===== config.mk =====
export PLATFORM = ihp-sg13g2
export DESIGN_NAME = fetch_queue_unit
export DESIGN_NICKNAME = d
export VERILOG_FILES = /design/src/rtl/fetch_queue_unit.sv
export SDC_FILE = /design/constraint.sdc
export NUM_CORES = 1
export LEC_CHECK = 0
export ABC_AREA = 1
export BUFFER_PORTS_ARGS = -buffer_cell sg13g2_buf_4
export CAP_MARGIN = 20
export CORE_MARGIN = 35
export CORE_UTILIZATION = 58
export DETAILED_ROUTE_END_ITERATION = 16
export PLACE_DENSITY = 0.82
export REMOVE_ABC_BUFFERS = 1
export SYNTH_ARGS = -nofsm -noshare
export SYNTH_HDL_FRONTEND = slang
export SYNTH_SLANG_ARGS = --single-unit

===== constraint.sdc =====
create_clock -name clk -period 2.7 [get_ports clk]
set_clock_uncertainty 0.15 [all_clocks]
set_input_delay 0 -clock clk [delete_from_list [all_inputs] [get_ports clk]]
set_output_delay 0 -clock clk [all_outputs]
set_load 0.01 [all_outputs]

===== src/rtl/fetch_queue_unit.sv =====
// Instruction-fetch front end: owns the fetch PC, issues fixed-latency imem requests,
// and buffers returned instructions with their PCs for decode. Redirects flush all work.
module fetch_queue_unit #(
    parameter int              XLEN         = 32,
    parameter logic [XLEN-1:0] RESET_PC     = 'h4000_0000,
    parameter int              DEPTH        = 4,
    parameter int              IMEM_LATENCY = 1
) (
    input  logic                     clk,
    input  logic                     reset,
    input  logic                     redirect_valid,
    input  logic [XLEN-1:0]          redirect_pc,
    output logic                     imem_req,
    output logic [XLEN-1:0]          imem_addr,
    input  logic [XLEN-1:0]          imem_rdata,
    output logic                     dec_valid,
    output logic [XLEN-1:0]          dec_instr,
    output logic [XLEN-1:0]          dec_pc,
    input  logic                     dec_ready,
    output logic [$clog2(DEPTH):0]   occupancy
);

    localparam int PW = $clog2(DEPTH);
    localparam int CW = PW + 1;
    localparam logic [XLEN-1:0] WORD_MASK = {{(XLEN-2){1'b1}}, 2'b00};

    logic [XLEN-1:0] fetch_pc;
    logic [XLEN-1:0] q_instr [DEPTH];
    logic [XLEN-1:0] q_pc    [DEPTH];
    logic [PW-1:0]   rd_ptr;
    logic [PW-1:0]   wr_ptr;
    logic [CW-1:0]   count;

    logic            tag_valid [IMEM_LATENCY];
    logic [XLEN-1:0] tag_pc    [IMEM_LATENCY];

    logic [CW-1:0]   inflight;
    logic [CW:0]     credit_sum;
    logic            issue;
    logic            push;
    logic            pop;

    // Credit counts every outstanding request, including the one returning this
    // cycle, so a response can never land on a full queue.
    always_comb begin
        inflight = '0;
        for (int i = 0; i < IMEM_LATENCY; i++) begin
            inflight = inflight + CW'(tag_valid[i]);
        end
    end

    assign credit_sum = {1'b0, count} + {1'b0, inflight};
    assign issue      = !reset && !redirect_valid && (credit_sum < (CW+1)'(DEPTH));
    assign push       = tag_valid[IMEM_LATENCY-1] && !redirect_valid;
    assign dec_valid  = (count != '0) && !reset;
    assign pop        = dec_valid && dec_ready && !redirect_valid;

    assign imem_req   = issue;
    assign imem_addr  = fetch_pc;
    assign dec_instr  = dec_valid ? q_instr[rd_ptr] : '0;
    assign dec_pc     = dec_valid ? q_pc[rd_ptr]    : '0;
    assign occupancy  = reset ? '0 : count;

    always_ff @(posedge clk) begin
        if (reset) begin
            fetch_pc <= RESET_PC & WORD_MASK;
            count    <= '0;
            rd_ptr   <= '0;
            wr_ptr   <= '0;
            for (int i = 0; i < IMEM_LATENCY; i++) begin
                tag_valid[i] <= 1'b0;
            end
        end else if (redirect_valid) begin
            fetch_pc <= redirect_pc & WORD_MASK;
            count    <= '0;
            rd_ptr   <= '0;
            wr_ptr   <= '0;
            for (int i = 0; i < IMEM_LATENCY; i++) begin
                tag_valid[i] <= 1'b0;
            end
        end else begin
            if (issue) begin
                fetch_pc <= fetch_pc + XLEN'(4);
            end
            tag_valid[0] <= issue;
            tag_pc[0]    <= fetch_pc;
            for (int i = 1; i < IMEM_LATENCY; i++) begin
                tag_valid[i] <= tag_valid[i-1];
                tag_pc[i]    <= tag_pc[i-1];
            end
            if (push) begin
                wr_ptr <= wr_ptr + PW'(1);
            end
            if (pop) begin
                rd_ptr <= rd_ptr + PW'(1);
            end
            unique case ({push, pop})
                2'b10:   count <= count + CW'(1);
                2'b01:   count <= count - CW'(1);
                default: count <= count;
            endcase
        end
    end

    // Queue storage needs no reset: entries are only visible once count covers them.
    always_ff @(posedge clk) begin
        if (!reset && push) begin
            q_instr[wr_ptr] <= imem_rdata;
            q_pc[wr_ptr]    <= tag_pc[IMEM_LATENCY-1];
        end
    end

endmodule


===== ihp-sg13g2_excerpts/config.mk =====
# Excerpt of ihp-sg13g2/config.mk
# A value set with ?= is a default, which the design's own settings replace.
export DONT_USE_CELLS += \
sg13g2_lgcp_1 \
sg13g2_sighold \
sg13g2_slgcp_1 \
sg13g2_dfrbp_2
export CORE_MARGIN ?= 17.5
export PLACE_DENSITY ?= 0.65
export MIN_ROUTING_LAYER    ?= Metal2
export MAX_ROUTING_LAYER    ?= Metal5

===== ihp-sg13g2_excerpts/tech.lef =====
# Excerpt of ihp-sg13g2/lef/sg13g2_tech.lef
LAYER Metal2
  TYPE ROUTING ;
  DIRECTION VERTICAL ;
  PITCH 0.48 ;
  WIDTH 0.20 ;
END Metal2
LAYER Metal3
  TYPE ROUTING ;
  DIRECTION HORIZONTAL ;
  PITCH 0.42 ;
  WIDTH 0.20 ;
END Metal3
LAYER Metal4
  TYPE ROUTING ;
  DIRECTION VERTICAL ;
  PITCH 0.48 ;
  WIDTH 0.20 ;
END Metal4
LAYER Metal5
  TYPE ROUTING ;
  DIRECTION HORIZONTAL ;
  PITCH 0.42 ;
  WIDTH 0.20 ;
END Metal5
# Excerpt of ihp-sg13g2/lef/sg13g2_stdcell.lef
SITE CoreSite
  CLASS CORE ;
  SIZE 0.48 BY 3.78 ;
END CoreSite

===== ihp-sg13g2_excerpts/setRC.tcl =====
# Excerpt of ihp-sg13g2/setRC.tcl
# kohm/um and pF/um, for estimates until the routed wires are extracted.
set_layer_rc -layer Metal2 -resistance 2.53519E-03 -capacitance 1.69121E-04
set_layer_rc -layer Metal3 -resistance 1.54329E-03 -capacitance 1.82832E-04
set_layer_rc -layer Metal4 -resistance 6.31424E-04 -capacitance 1.66454E-04
set_layer_rc -layer Metal5 -resistance 6.84051E-04 -capacitance 8.57431E-05
set_wire_rc -signal -resistance 2.07259E-03 -capacitance 1.73072E-04
set_wire_rc -clock -resistance 2.48603E-03 -capacitance 1.44812E-04

===== ihp-sg13g2_excerpts/cells.lib =====
/* Parts of the Liberty data used for synthesis and timing (excerpt, values as in the source).
   Cells: for some kinds of gate, the type with the most instances after synthesis of run 1. Some
   cells of the worst setup path after synthesis of run 1 are included. Delay tables are given for
   some arcs of that path, cut to the rows and columns near its slews and loads. Everything else is
   left out. */
/* ihp-sg13g2/lib/sg13g2_stdcell_typ_1p20V_25C.lib */
library (sg13g2_stdcell_typ_1p20V_25C) {
  delay_model : table_lookup;
  capacitive_load_unit (1,pf);
  leakage_power_unit : "1pW";
  time_unit : "1ns";
  voltage_unit : "1V";
  nom_temperature : 25;
  nom_voltage : 1.2;
  operating_conditions (sg13g2_stdcell_typ_1p20V_25C) {
    process : 1;
    temperature : 25;
    voltage : 1.2;
  }
  lu_table_template (TIMING_DELAY_7x7ds1) {
    variable_1 : input_net_transition;
    variable_2 : total_output_net_capacitance;
  }
  cell (sg13g2_a21oi_2) {
    area : 14.5152;
    pin (Y) {
      direction : "output";
      function : "!((A1*A2)+B1)";
      timing () {
        related_pin : "A1";
        timing_sense : negative_unate;
        timing_type : combinational;
        cell_fall (TIMING_DELAY_7x7ds1) {
          index_1 ("0.0186, 0.0966");
          index_2 ("0.001, 0.0468, 0.078");
          values ( \
            "0.0360945, 0.133629, 0.197825", \
            "0.0637239, 0.17566, 0.240317" \
          );
        }
      }
    }
    pin (A1) {
      direction : "input";
      capacitance : 0.00581304;
    }
    pin (A2) {
      direction : "input";
      capacitance : 0.00608028;
    }
    pin (B1) {
      direction : "input";
      capacitance : 0.00564011;
    }
  }
  cell (sg13g2_buf_4) {
    area : 14.5152;
    pin (X) {
      direction : "output";
      function : "A";
      timing () {
        related_pin : "A";
        timing_sense : positive_unate;
        timing_type : combinational;
        cell_fall (TIMING_DELAY_7x7ds1) {
          index_1 ("0.0186, 0.0966");
          index_2 ("0.001, 0.0936, 0.156");
          values ( \
            "0.0624446, 0.126646, 0.162059", \
            "0.0998451, 0.165055, 0.200625" \
          );
        }
      }
    }
    pin (A) {
      direction : "input";
      capacitance : 0.00370215;
    }
  }
  cell (sg13g2_dfrbpq_1) {
    area : 48.9888;
    cell_leakage_power : 510.516;
    pin (Q) {
      direction : "output";
      function : "IQ";
      timing () {
        related_pin : "CLK";
        timing_sense : non_unate;
        timing_type : rising_edge;
        cell_rise (TIMING_DELAY_7x7ds1) {
          index_1 ("0.0186, 0.0966, 0.174");
          index_2 ("0.0234, 0.039");
          values ( \
            "0.221556, 0.264872", \
            "0.259702, 0.303134", \
            "0.28525, 0.328671" \
          );
        }
      }
    }
    pin (CLK) {
      direction : "input";
      capacitance : 0.00276968;
    }
    pin (D) {
      direction : "input";
      capacitance : 0.00141962;
    }
    pin (RESET_B) {
      direction : "input";
      capacitance : 0.00508666;
    }
    ff (IQ,IQN) {
      clear : "RESET_B'";
      clocked_on : "CLK";
      next_state : "D";
    }
  }
  cell (sg13g2_inv_1) {
    area : 5.4432;
    cell_leakage_power : 63.0032;
    pin (Y) {
      direction : "output";
      function : "!(A)";
    }
    pin (A) {
      direction : "input";
      capacitance : 0.00286745;
    }
  }
  cell (sg13g2_nand2_1) {
    area : 7.2576;
    cell_leakage_power : 81.2456;
    pin (Y) {
      direction : "output";
      function : "!(A*B)";
    }
    pin (A) {
      direction : "input";
      capacitance : 0.00288593;
    }
    pin (B) {
      direction : "input";
      capacitance : 0.00297812;
    }
  }
  cell (sg13g2_nand4_1) {
    area : 10.8864;
    pin (Y) {
      direction : "output";
      function : "!(A*B*C*D)";
      timing () {
        related_pin : "A";
        timing_sense : negative_unate;
        timing_type : combinational;
        cell_fall (TIMING_DELAY_7x7ds1) {
          index_1 ("0.0186, 0.0966, 0.174");
          index_2 ("0.001, 0.0234");
          values ( \
            "0.0571422, 0.23621", \
            "0.0832838, 0.269501", \
            "0.101703, 0.302745" \
          );
        }
      }
    }
    pin (A) {
      direction : "input";
      capacitance : 0.00287103;
    }
    pin (B) {
      direction : "input";
      capacitance : 0.00301034;
    }
    pin (C) {
      direction : "input";
      capacitance : 0.00302907;
    }
    pin (D) {
      direction : "input";
      capacitance : 0.00299934;
    }
  }
  cell (sg13g2_o21ai_1) {
    area : 9.072;
    cell_leakage_power : 126.64;
    pin (Y) {
      direction : "output";
      function : "!((A1+A2)*B1)";
    }
    pin (A1) {
      direction : "input";
      capacitance : 0.00337155;
    }
    pin (A2) {
      direction : "input";
      capacitance : 0.0033406;
    }
    pin (B1) {
      direction : "input";
      capacitance : 0.00320963;
    }
  }
}

Cells and area after synthesis of run 1, for the excerpt's cell types
- cells by type (cell ; number ; area of all instances (µm²)):
    o21ai_1 ; 368 ; 3338.5
    dfrbpq_1 ; 318 ; 15578.4
    nand2_1 ; 318 ; 2307.9
    inv_1 ; 173 ; 941.7
    nand4_1 ; 5 ; 54.4
    buf_4 ; 4 ; 58.1
    a21oi_2 ; 1 ; 14.5
    types not in the excerpt (17) ; 561 ; 5043.8
    total ; 1748 ; 27337.4

Slew, load and delay along the worst setup path after synthesis of run 1
Ideal clock, no wire load.
- path kind: reg-to-reg
- launch clock arrival: 0.0000 ns
- arcs (cell ; arc ; edges ; slew at the input (ns) ; output load (pF) ; cell delay (ns) ; output arrival (ns)):
    dfrbpq_1 ; CLK to Q ; rise to rise ; 0.0000 ; 0.0254 ; 0.2181 ; 0.2181
    nand3_1 ; B to Y ; rise to fall ; 0.1112 ; 0.0036 ; 0.0992 ; 0.3172
    buf_4 ; A to X ; fall to fall ; 0.0693 ; 0.0174 ; 0.0982 ; 0.4155
    nor3_2 ; C to Y ; fall to rise ; 0.0299 ; 0.0089 ; 0.0857 ; 0.5012
    nand4_1 ; A to Y ; rise to fall ; 0.0945 ; 0.0111 ; 0.1661 ; 0.6673
    nor3_2 ; C to Y ; fall to rise ; 0.1622 ; 0.0140 ; 0.1458 ; 0.8131
    nand4_1 ; A to Y ; rise to fall ; 0.1403 ; 0.0036 ; 0.1158 ; 0.9289
    buf_4 ; A to X ; fall to fall ; 0.0952 ; 0.0168 ; 0.1103 ; 1.0392
    nor3_2 ; C to Y ; fall to rise ; 0.0304 ; 0.0146 ; 0.1115 ; 1.1507
    nand4_1 ; A to Y ; rise to fall ; 0.1325 ; 0.0140 ; 0.2038 ; 1.3545
    nor3_2 ; C to Y ; fall to rise ; 0.1962 ; 0.0175 ; 0.1714 ; 1.5259
    nand3_1 ; A to Y ; rise to fall ; 0.1652 ; 0.0058 ; 0.1187 ; 1.6446
    nand2_1 ; A to Y ; fall to rise ; 0.0948 ; 0.0029 ; 0.0505 ; 1.6951
    nand3_1 ; A to Y ; rise to fall ; 0.0382 ; 0.0028 ; 0.0618 ; 1.7569
    nand2_1 ; A to Y ; fall to rise ; 0.0519 ; 0.0058 ; 0.0473 ; 1.8042
    a21oi_2 ; A1 to Y ; rise to fall ; 0.0412 ; 0.0014 ; 0.0451 ; 1.8492
- arrival: 1.8492 ns
- required time: 2.4290 ns
- setup slack: 0.5798 ns

==> impl_metrics.toml, run 1 <==
[global_routing]
top_usage_layer = "Metal2"
grtUsageTotal_pct = 9.370
grt_max_degree = 9
gr-usage-metal4_pct = 0.03641
grt_util_metal3_pct = 14.14
antenna_found_initial = 0
grt.metal2_usage_pct = 24.34
grt_pass1_wl_um = 92250
overflow = 0
grt_pass1_vias = 13430

[min_path]
hold_class = "flop to flop"
worstHoldPathCells = 2

[setup_path]
cp.required_ns = 2.72
r2r.worst_path.cells = 14
critPathCaptureType = "flop"
cp_max_fo = 6
crit_type = "flop to flop"
critPathLaunchType = "flop"
critPathArrivalTime_ns = 2.67

[logic_synthesis]
yosysUniqueCellTypes = 24
synthFlopType = "dfrbpq_1"
synth_area_per_cell_um2 = 15.64
synthSimpleGateAreaFrac_pct = 17.36
synth_compound_area_share_pct = 18.26
synthMuxAreaShare_pct = 0
synth_seq_cells = 318
netlist_top_cells_area = "dfrbpq_1 (57%), o21ai_1 (12%), nand2_1 (8.4%)"
synthCells = 1748
syn_area_um2 = 27340
synth_comb_area_leader = "compound AO/OA/AOI/OAI gates"
synth-xor-area-share_pct = 0.05310
synth_warnings = 1
yosys-top-cells-count = "o21ai_1 (368), dfrbpq_1 (318), nand2_1 (318)"
synth_top_area_share_pct = 56.99
ys_seq_area_share_pct = 56.99
synth_top_area_cell = "dfrbpq_1"
synth_most_common_cell = "o21ai_1"

[timing]
drv_slew = 0
report.final.hold_viol_count = 0
fmax_mhz = 378.1
finalHoldWorstSlack_ns = 0.1353
slew_headroom_pct = 79.31
drv_fanout = 0
finalSetupViolCount = 0
finalCritPeriodShare_pct = 97.95
tightest_slew_ns = 0.5189
fin_crit_ns = 2.645

[cts]
cts_tree = "done"
ctsLongestPathBuffers = 3
path_clk_slew_ns = 0.03
cts_max_level = 3
insertion_delay_ns = 0.30
cts_sinks = 318
cts_root_buf = "buf_8"
cts_buffers = 49

[finish]
nets = 2496
drive_above_1_share_pct = 9.394
antennaDiodeCount = 0
num-fill-cells = 1886
syn2layout_area_growth_pct = 30.63
fin_area_um2 = 35710

[die]
initial_utilization_pct = 59.53
die_w_um = 287.1
num_rows = 56
die_area_um2 = 82430
core-area_um2 = 45930
die_y_um = 287.1
num_tap_cells = 0
ios = 169

[power]
fin_total_pwr_mw = 11.46
powerDensity_nw_per_um2 = 321.0
peakVddDrop_uv = 9485
power.leakage_nw = 896.4

[placement]
place_area_um2 = 32320
port-buffer-count = 162
gp_congestion = 0.5418
hpwl_um = 44380

[outcome]
outcome = "finished, final reports clean"

[drt]
num_vias = 13820
routedWlPerCell_um = 24.98
wl_um = 60620
drtAntennaViolNets = 0
route.detailed.drc = 0
initialDrtViolationCount = 836
viasPerCell = 5.693
firstDrtPassIters = 4

[flow_run]
drv_cap = 0
-- layout by cell type, fill, tap and decap left out, types with 74 or more instances in the layout --
cell type,count
o21ai_1,368
a21oi_1,141
tiehi,318
nand2b_1,129
buf_1,197
dfrbpq_1,315
inv_1,173
buf_4,163
nand3_1,92
nand2_1,318
dlygate4sd3_1,74
-- cell families (layout without fill, tap and decap cells) --
kind of cell,after synthesis,after routing
AND/OR/NAND/NOR,586,586
AO/OA/AOI/OAI,536,536
flip-flops,318,318
buffers and inverters,305,664
other,2,322
XOR/XNOR,1,1
-- area by class of cell --
type	instances	area (µm²)	share of cell area, %
clock inverters	1	7.258	0.02032
flip-flops and latches	318	15580	43.64
repair buffers	439	5049	14.14
clock buffers	49	2027	5.675
inverters	175	956.2	2.678
multi-input cells	1123	9751	27.30
tie cells	322	2337	6.544
-- registers in the layout, indices dropped and copies added, names as in the netlist, named ones only --
signal / cells
tag_pc: 30
count: 3
imem_addr: 30
q_instr: 128
tag_valid: 1
rd_ptr: 2
wr_ptr: 2
q_pc: 120
-- path summary, 6_finish.rpt --
path	from	endpoint	slack, ns
setup / recovery	imem_addr[4]	imem_addr[31]	0.06
setup reg to reg	imem_addr[4]	imem_addr[31]	0.06
hold / removal	q_pc[0][28]	q_pc[0][28]	0.14
hold reg to reg	q_pc[0][28]	q_pc[0][28]	0.14
-- critical path, cell delays in order (launching register included) --
cell and delay (ns):
dfrbpq_2 0.21, nand3_1 0.18, nor3_2 0.18, nand4_1 0.24, nor3_2 0.18, nand4_1 0.19
nor3_2 0.23, nand4_1 0.21, buf_2 0.13, nor3_2 0.19, nand3_1 0.16, nand2_1 0.08
nand3_1 0.08, nand2_1 0.06, a21oi_2 0.05
-- what timing repair did --
action                                 4_1_cts  5_1_grt
setup buffers                                0       19
endpoints found under the hold margin      170        0
hold buffers                                75        0
gates resized for setup                      0        5
setup endpoints to repair                    0        5
-- per-stage QoR --
step	std cells	setup slack (ns)	setup TNS [ns]	utilization, %
after CTS	2409	0.03770	0	77.47
after global routing	2427	-0.1436	-0.5739	77.76
after global placement	2284	0.4006	0	70.38
after detailed placement	2284	0.2298	0	70.38
final	2427	0.05543	0	77.76
after floorplan	1938	-2.157	-454.67	-
-- per-layer routing --
metal	part of all wire (%)	routed length, µm
Metal2	53	32290
Metal3	42	25510
Metal4	4.6	2799
Metal5	0.036	22
-- power by group --
| part | internal (mW) | switching, mW |
|---|---|---|
| Combinational | 0.354 | 0.411 |
| Sequential | 6.83 | 0.126 |
| Clock | 2.39 | 1.35 |
Note: power is estimated with default switching activity, not from simulation.
==> inputs of run 2 (changes only) <==
--- a/config.mk
+++ b/config.mk
@@ -18 +18,2 @@
 export SYNTH_SLANG_ARGS = --single-unit
+export TNS_END_PERCENT = 20
==> constraint.sdc (replaced) <==
create_clock -name clk -period 2.7 [get_ports clk]
set_clock_uncertainty 0.15 [all_clocks]
set_input_delay 0.27 -clock clk [delete_from_list [all_inputs] [get_ports clk]]
set_output_delay 0.27 -clock clk [all_outputs]
set_load 0.01 [all_outputs]
==> run 2 against run 1 <==
  * Worst hold slack worse by 0.10 ns
  * Critical endpoint unchanged
  * Via count shrank 4.1%
  * Setup slack better by 0.21 ns
  * Sequential power is essentially flat
  * Critical path type unchanged
  * Cell count shrank 3.4%
  * Largest power group unchanged
  * Fmax up 8.7%
  * Register-to-register slack better by 0.21 ns
==> impl_metrics.toml, run 2 (synthesis gave the netlist of run 1 again) <==
[setup_path]
r2r.worst_path.cells = 13
slowest_stage = "dfrbpq_1"
slowest_delay_ns = 0.25
critPathLaunchType = "flop"
cp.required_ns = 2.73
cp_max_fo = 6
critPathTopFamily = "simple AND/OR/NAND/NOR gates"
critPathArrivalTime_ns = 2.47
r2r-end = "imem_addr[31]"
reg2reg_slack_ns = 0.27
cp_num_buf_inv = 0
crit_type = "flop to flop"
path_cells = "nand3_1 -> nor3_2 -> nand4_1 -> nor3_2 -> nand4_1 -> nor3_2 -> nand4_1 -> nor3_2 -> nand3_1 -> nand2_1 -> nand3_1 -> nand2_1 -> a21oi_2"
path_common_cell = "nor3_2"
reg2reg_from = "imem_addr[2]"
critPathCaptureType = "flop"

[drt]
initialDrtViolationCount = 992
drtAntennaViolNets = 0
viasPerCell = 5.653
firstDrtPassIters = 5
wl_um = 57620
num_vias = 13260
routedWlPerCell_um = 24.57
route.detailed.drc = 0

[timing]
fin_crit_ns = 2.432
finalCritPeriodShare_pct = 90.07
tns_ns = 0
drv_fanout = 0
rsz0062_at_grt = "false"
report.final.hold_viol_count = 0
fmax_mhz = 411.2
finalSetupViolCount = 0
drv_slew = 0
tightest_slew_ns = 0.4601
setup_ws_ns = 0.2681
slew_headroom_pct = 81.65

[finish]
largest_reg_flops = 128
top_register = "q_instr"
mostFrequentLayoutCells = "o21ai_1 (368), nand2_1 (318), dfrbpq_1 (318), tiehi (318), buf_1 (191)"
final_common_cell = "o21ai_1"
antennaDiodeCount = 0
largestRegisters = "q_instr (128), q_pc (120)"
final_cells = 2345
nets = 2414
syn2layout_area_growth_pct = 25.97
fin_area_um2 = 34440
drive_above_1_share_pct = 9.467

[cts]
ctsLongestPathBuffers = 3
cts_buffers = 49
cts_resized = 0
cts_root_buf = "buf_8"
cts_max_level = 3
cts_sinks = 318
insertion_delay_ns = 0.30
cts_tree = "done"
path_clk_slew_ns = 0.03

[die]
die_w_um = 287.1
die_area_um2 = 82430
num_rows = 56
die_y_um = 287.1
core-area_um2 = 45930
initial_utilization_pct = 59.53
num_tap_cells = 0
ios = 169

[power]
peakVddDrop_uv = 18430
pwr-share-seq_pct = 61.3
clock_power_share_pct = 32.7
swShare_pct = 16.14
p_sw_mw = 1.832
power.leakage_nw = 941.2
power.share.combinational_pct = 6.0
internal_power_mw = 9.517
powerDensity_nw_per_um2 = 329.6

[global_routing]
grtUsageTotal_pct = 8.931
grt_max_degree = 9
grt_pass1_vias = 13000
antenna_found_initial = 0
overflow = 0
grt_pass1_wl_um = 88360

[min_path]
hp-start = "redirect_pc[7]"
hold_class = "input pin to flop"
worstHoldPathCells = 3
holdPathEnd = "imem_addr[7]"

[placement]
place_inst = 2294
preCtsSetupSlack_ns = 0.3942
hpwl_um = 44660
port-buffer-count = 162
gp_congestion = 0.5414
place_area_um2 = 32390

[flow_run]
drv_cap = 0

[outcome]
outcome = "finished, final reports clean"
## run 2: cell count changes in the layout (fill, tap and decap cells not counted), sizes merged
cell | previous run | this run
dlygate4sd3 | 74 | 1
buf | 414 | 405
## run 2: final cells by class
cell class | instances | area, µm²
flip-flops and latches | 318 | 15580
fillers | 2035 | 11490
multi-input cells | 1123 | 9751
repair buffers | 357 | 3781
tie cells | 322 | 2337
clock buffers | 49 | 2027
inverters | 175 | 956.2
clock inverters | 1 | 7.258
## run 2: what timing repair did
action | 4_1_cts | 5_1_grt
hold buffers | 0 | 1
setup buffers | 0 | 0
endpoints found under the hold margin | 0 | 1
## run 2: per-layer routing
metal,share of wire (%),wire length [µm],global-route usage (%),vias up
Metal5,0,0,0,-
Metal1,-,-,-,6900
Metal4,3.4,1952,0.04161,0
Metal2,53,30780,22.47,5990
Metal3,43,24880,14.05,367
## run 2: power groups by stage
stage	combinational, mW	sequential (mW)	clock [mW]
global placement	0.634	6.99	0
CTS	0.669	6.96	3.73
finish	0.681	6.96	3.71
floorplan	0.436	6.96	0
global route	0.767	6.98	3.89
detailed placement	0.659	7.00	0
## run 2: how the worst max path moves through the flow
| stage | start | end | slack (ns) | depth (start not counted) |
|---|---|---|---|---|
| finish | imem_addr[2] | imem_addr[31] | 0.27 | 13 |
| global route | imem_addr[2] | imem_addr[31] | 0.11 | 13 |
| CTS | imem_addr[2] | imem_addr[31] | 0.35 | 13 |
| detailed placement | imem_addr[2] | imem_addr[31] | 0.39 | 13 |
| global placement | imem_addr[3] | imem_addr[31] | 0.50 | 13 |
| floorplan | reset | q_instr[1][0] | -2.43 | 5 |
## run 2: worst min-delay path: cells and delay by family
kind | cells | cell delay [ns]
AO/OA/AOI/OAI | 2 | 0.13
buffers and inverters | 1 | 0.06
## run 2: stage by stage
step	utilization [%]	hold WS, ns	power (mW)
4_1_cts	74.95	0.004749	11.36
2_1_floorplan	-	0.1157	7.401
3_3_place_gp	70.52	0.1247	7.628
6_report	74.98	0.03574	11.35
3_5_place_dp	70.52	0.1284	7.663
5_1_grt	74.98	0.01054	11.64
==> inputs of run 3 (changes only) <==
- CORE_MARGIN: 35 -> not set
==> run 3 against run 2 <==
  * Sequential share of layout area is 0.16 points lower
  * Count of clock-buffer cells in the layout stayed put
  * Flip-flop and latch count unchanged
  * Power hardly changed
  * Cell count hardly changed
  * Critical path depth rose by 1
  * Fmax shrank 0.79%
  * Via count decreased by 0.12%
  * Worst hold slack lost 0.0024 ns
  * Combinational power hardly changed
  * Global-route usage grew 2.1 points
  * Largest power group unchanged
==> impl_metrics.toml, run 3 (synthesis gave the netlist of run 1 again) <==
[outcome]
outcome = "finished, final reports clean"

[die]
die_y_um = 252.1
core-area_um2 = 46640
die_w_um = 252.1
ios = 169
num_tap_cells = 0
die_area_um2 = 63560
num_rows = 57
initial_utilization_pct = 58.61

[finish]
syn2layout_area_growth_pct = 26.42
antennaDiodeCount = 0
nets = 2415
largestRegisters = "q_instr (128), q_pc (120)"
final_common_cell = "o21ai_1"
top_register = "q_instr"
finish.utilization_pct = 74.10
mostFrequentLayoutCells = "o21ai_1 (368), nand2_1 (318), dfrbpq_1 (318), tiehi (318), inv_1 (173)"
drive_above_1_share_pct = 10.44
regArea_um2 = 15580
num-fill-cells = 2082
largest_reg_flops = 128
multi_input_area_um2 = 9751
final_cells = 2346

[placement]
hpwl_um = 41380
port-buffer-count = 162
place_inst = 2292
preCtsSetupSlack_ns = 0.1987
gp_congestion = 0.5435

[cts]
cts_buffers = 49
cts_sinks = 318
cts_max_level = 3
insertion_delay_ns = 0.30
cts_resized = 0
ctsLongestPathBuffers = 3
cts_tree = "done"
cts_root_buf = "buf_8"
path_clk_slew_ns = 0.03

[timing]
report.final.hold_viol_count = 0
setup_ws_ns = 0.2487
drv_slew = 0
finalCritPeriodShare_pct = 90.79
finalSetupViolCount = 0
fin_crit_ns = 2.451
rsz0062_at_grt = "false"
slew_headroom_pct = 73.98
tightest_slew_ns = 0.6524
finalHoldWorstSlack_ns = 0.03331
drv_fanout = 0
fmax_mhz = 408.0

[drt]
wl_um = 54090
routedWlPerCell_um = 23.06
num_vias = 13240
viasPerCell = 5.644
initialDrtViolationCount = 718
firstDrtPassIters = 5
wl_metal4_um = 1897
route.detailed.drc = 0
wl_metal3_um = 23500
wl_metal2_um = 28690
drtAntennaViolNets = 0

[power]
power.leakage_nw = 975.2
powerDensity_nw_per_um2 = 328.1
peakVddDrop_uv = 8770
fin_total_pwr_mw = 11.34

[setup_path]
cp-startpoint = "imem_addr[3]"
cp_max_fo = 6
crit_type = "flop to flop"
reg2reg_from = "imem_addr[3]"
critPathCaptureType = "flop"
critPathArrivalTime_ns = 2.48
cp.required_ns = 2.73
critPathLaunchType = "flop"

[global_routing]
grtUsageTotal_pct = 11.00
grt_max_degree = 9
antenna_found_initial = 0
grt_pass1_vias = 13310
overflow = 0
grt_pass1_wl_um = 86090

[min_path]
hp-start = "redirect_pc[11]"
hold_class = "input pin to flop"

[flow_run]
drv_cap = 0
==> run 3: report_power, final <==
part | internal (mW) | switching (mW)
registers | 6.83 | 0.120
logic | 0.298 | 0.382
clock network | 2.39 | 1.32
total | 9.52 | 1.82
==> run 3: area by class of cell <==
class	instances	area share, %
timing repair buffer	358	11.30
inverter	175	2.767
multi-input combinational	1123	28.21
clock buffer	49	5.864
sequential	318	45.08
tie	322	6.762
clock inverter	1	0.02100
==> run 3: timing repair <==
item / CTS / global route
endpoints found under the hold margin: 4 / 0
setup buffers: 0 / 1
setup endpoints to repair: 0 / 5
hold buffers: 3 / 0
==> run 3: worst paths after layout <==
check / to / cells past startpoint / slack, ns
max: imem_addr[31] / 14 / 0.25
min: imem_addr[11] / 3 / 0.03
max reg2reg: imem_addr[31] / 14 / 0.25
min reg2reg: q_instr[1][22] / 2 / 0.13
==> run 3: routing by layer <==
| metal | GRT usage (%) | share of wire, % | vias up |
|---|---|---|---|
| Metal4 | 0.3519 | 3.5 | 4 |
| Metal1 | - | - | 6904 |
| Metal5 | 0 | 0.0092 | - |
| Metal3 | 17.22 | 43 | 358 |
| Metal2 | 27.51 | 53 | 5975 |
==> run 3: per-stage QoR <==
step                      area, µm²  TNS (ns)
final                         34560         0
after global routing          34560         0
after CTS                     34550         0
after detailed placement      32460         0
after global placement        32460         0
after floorplan               28620   -534.54
==> run 3: critical path, cell delays in order, from the launching register on <==
cell and delay [ns]:
dfrbpq_1 0.23, nand3_1 0.16, nor3_2 0.15, nand4_1 0.23
nor3_2 0.23, nand4_1 0.19, nor3_2 0.17, nand4_1 0.15
buf_4 0.12, nor3_2 0.17, nand3_1 0.14, nand2_1 0.06
nand3_1 0.07, nand2_1 0.06, a21oi_2 0.05
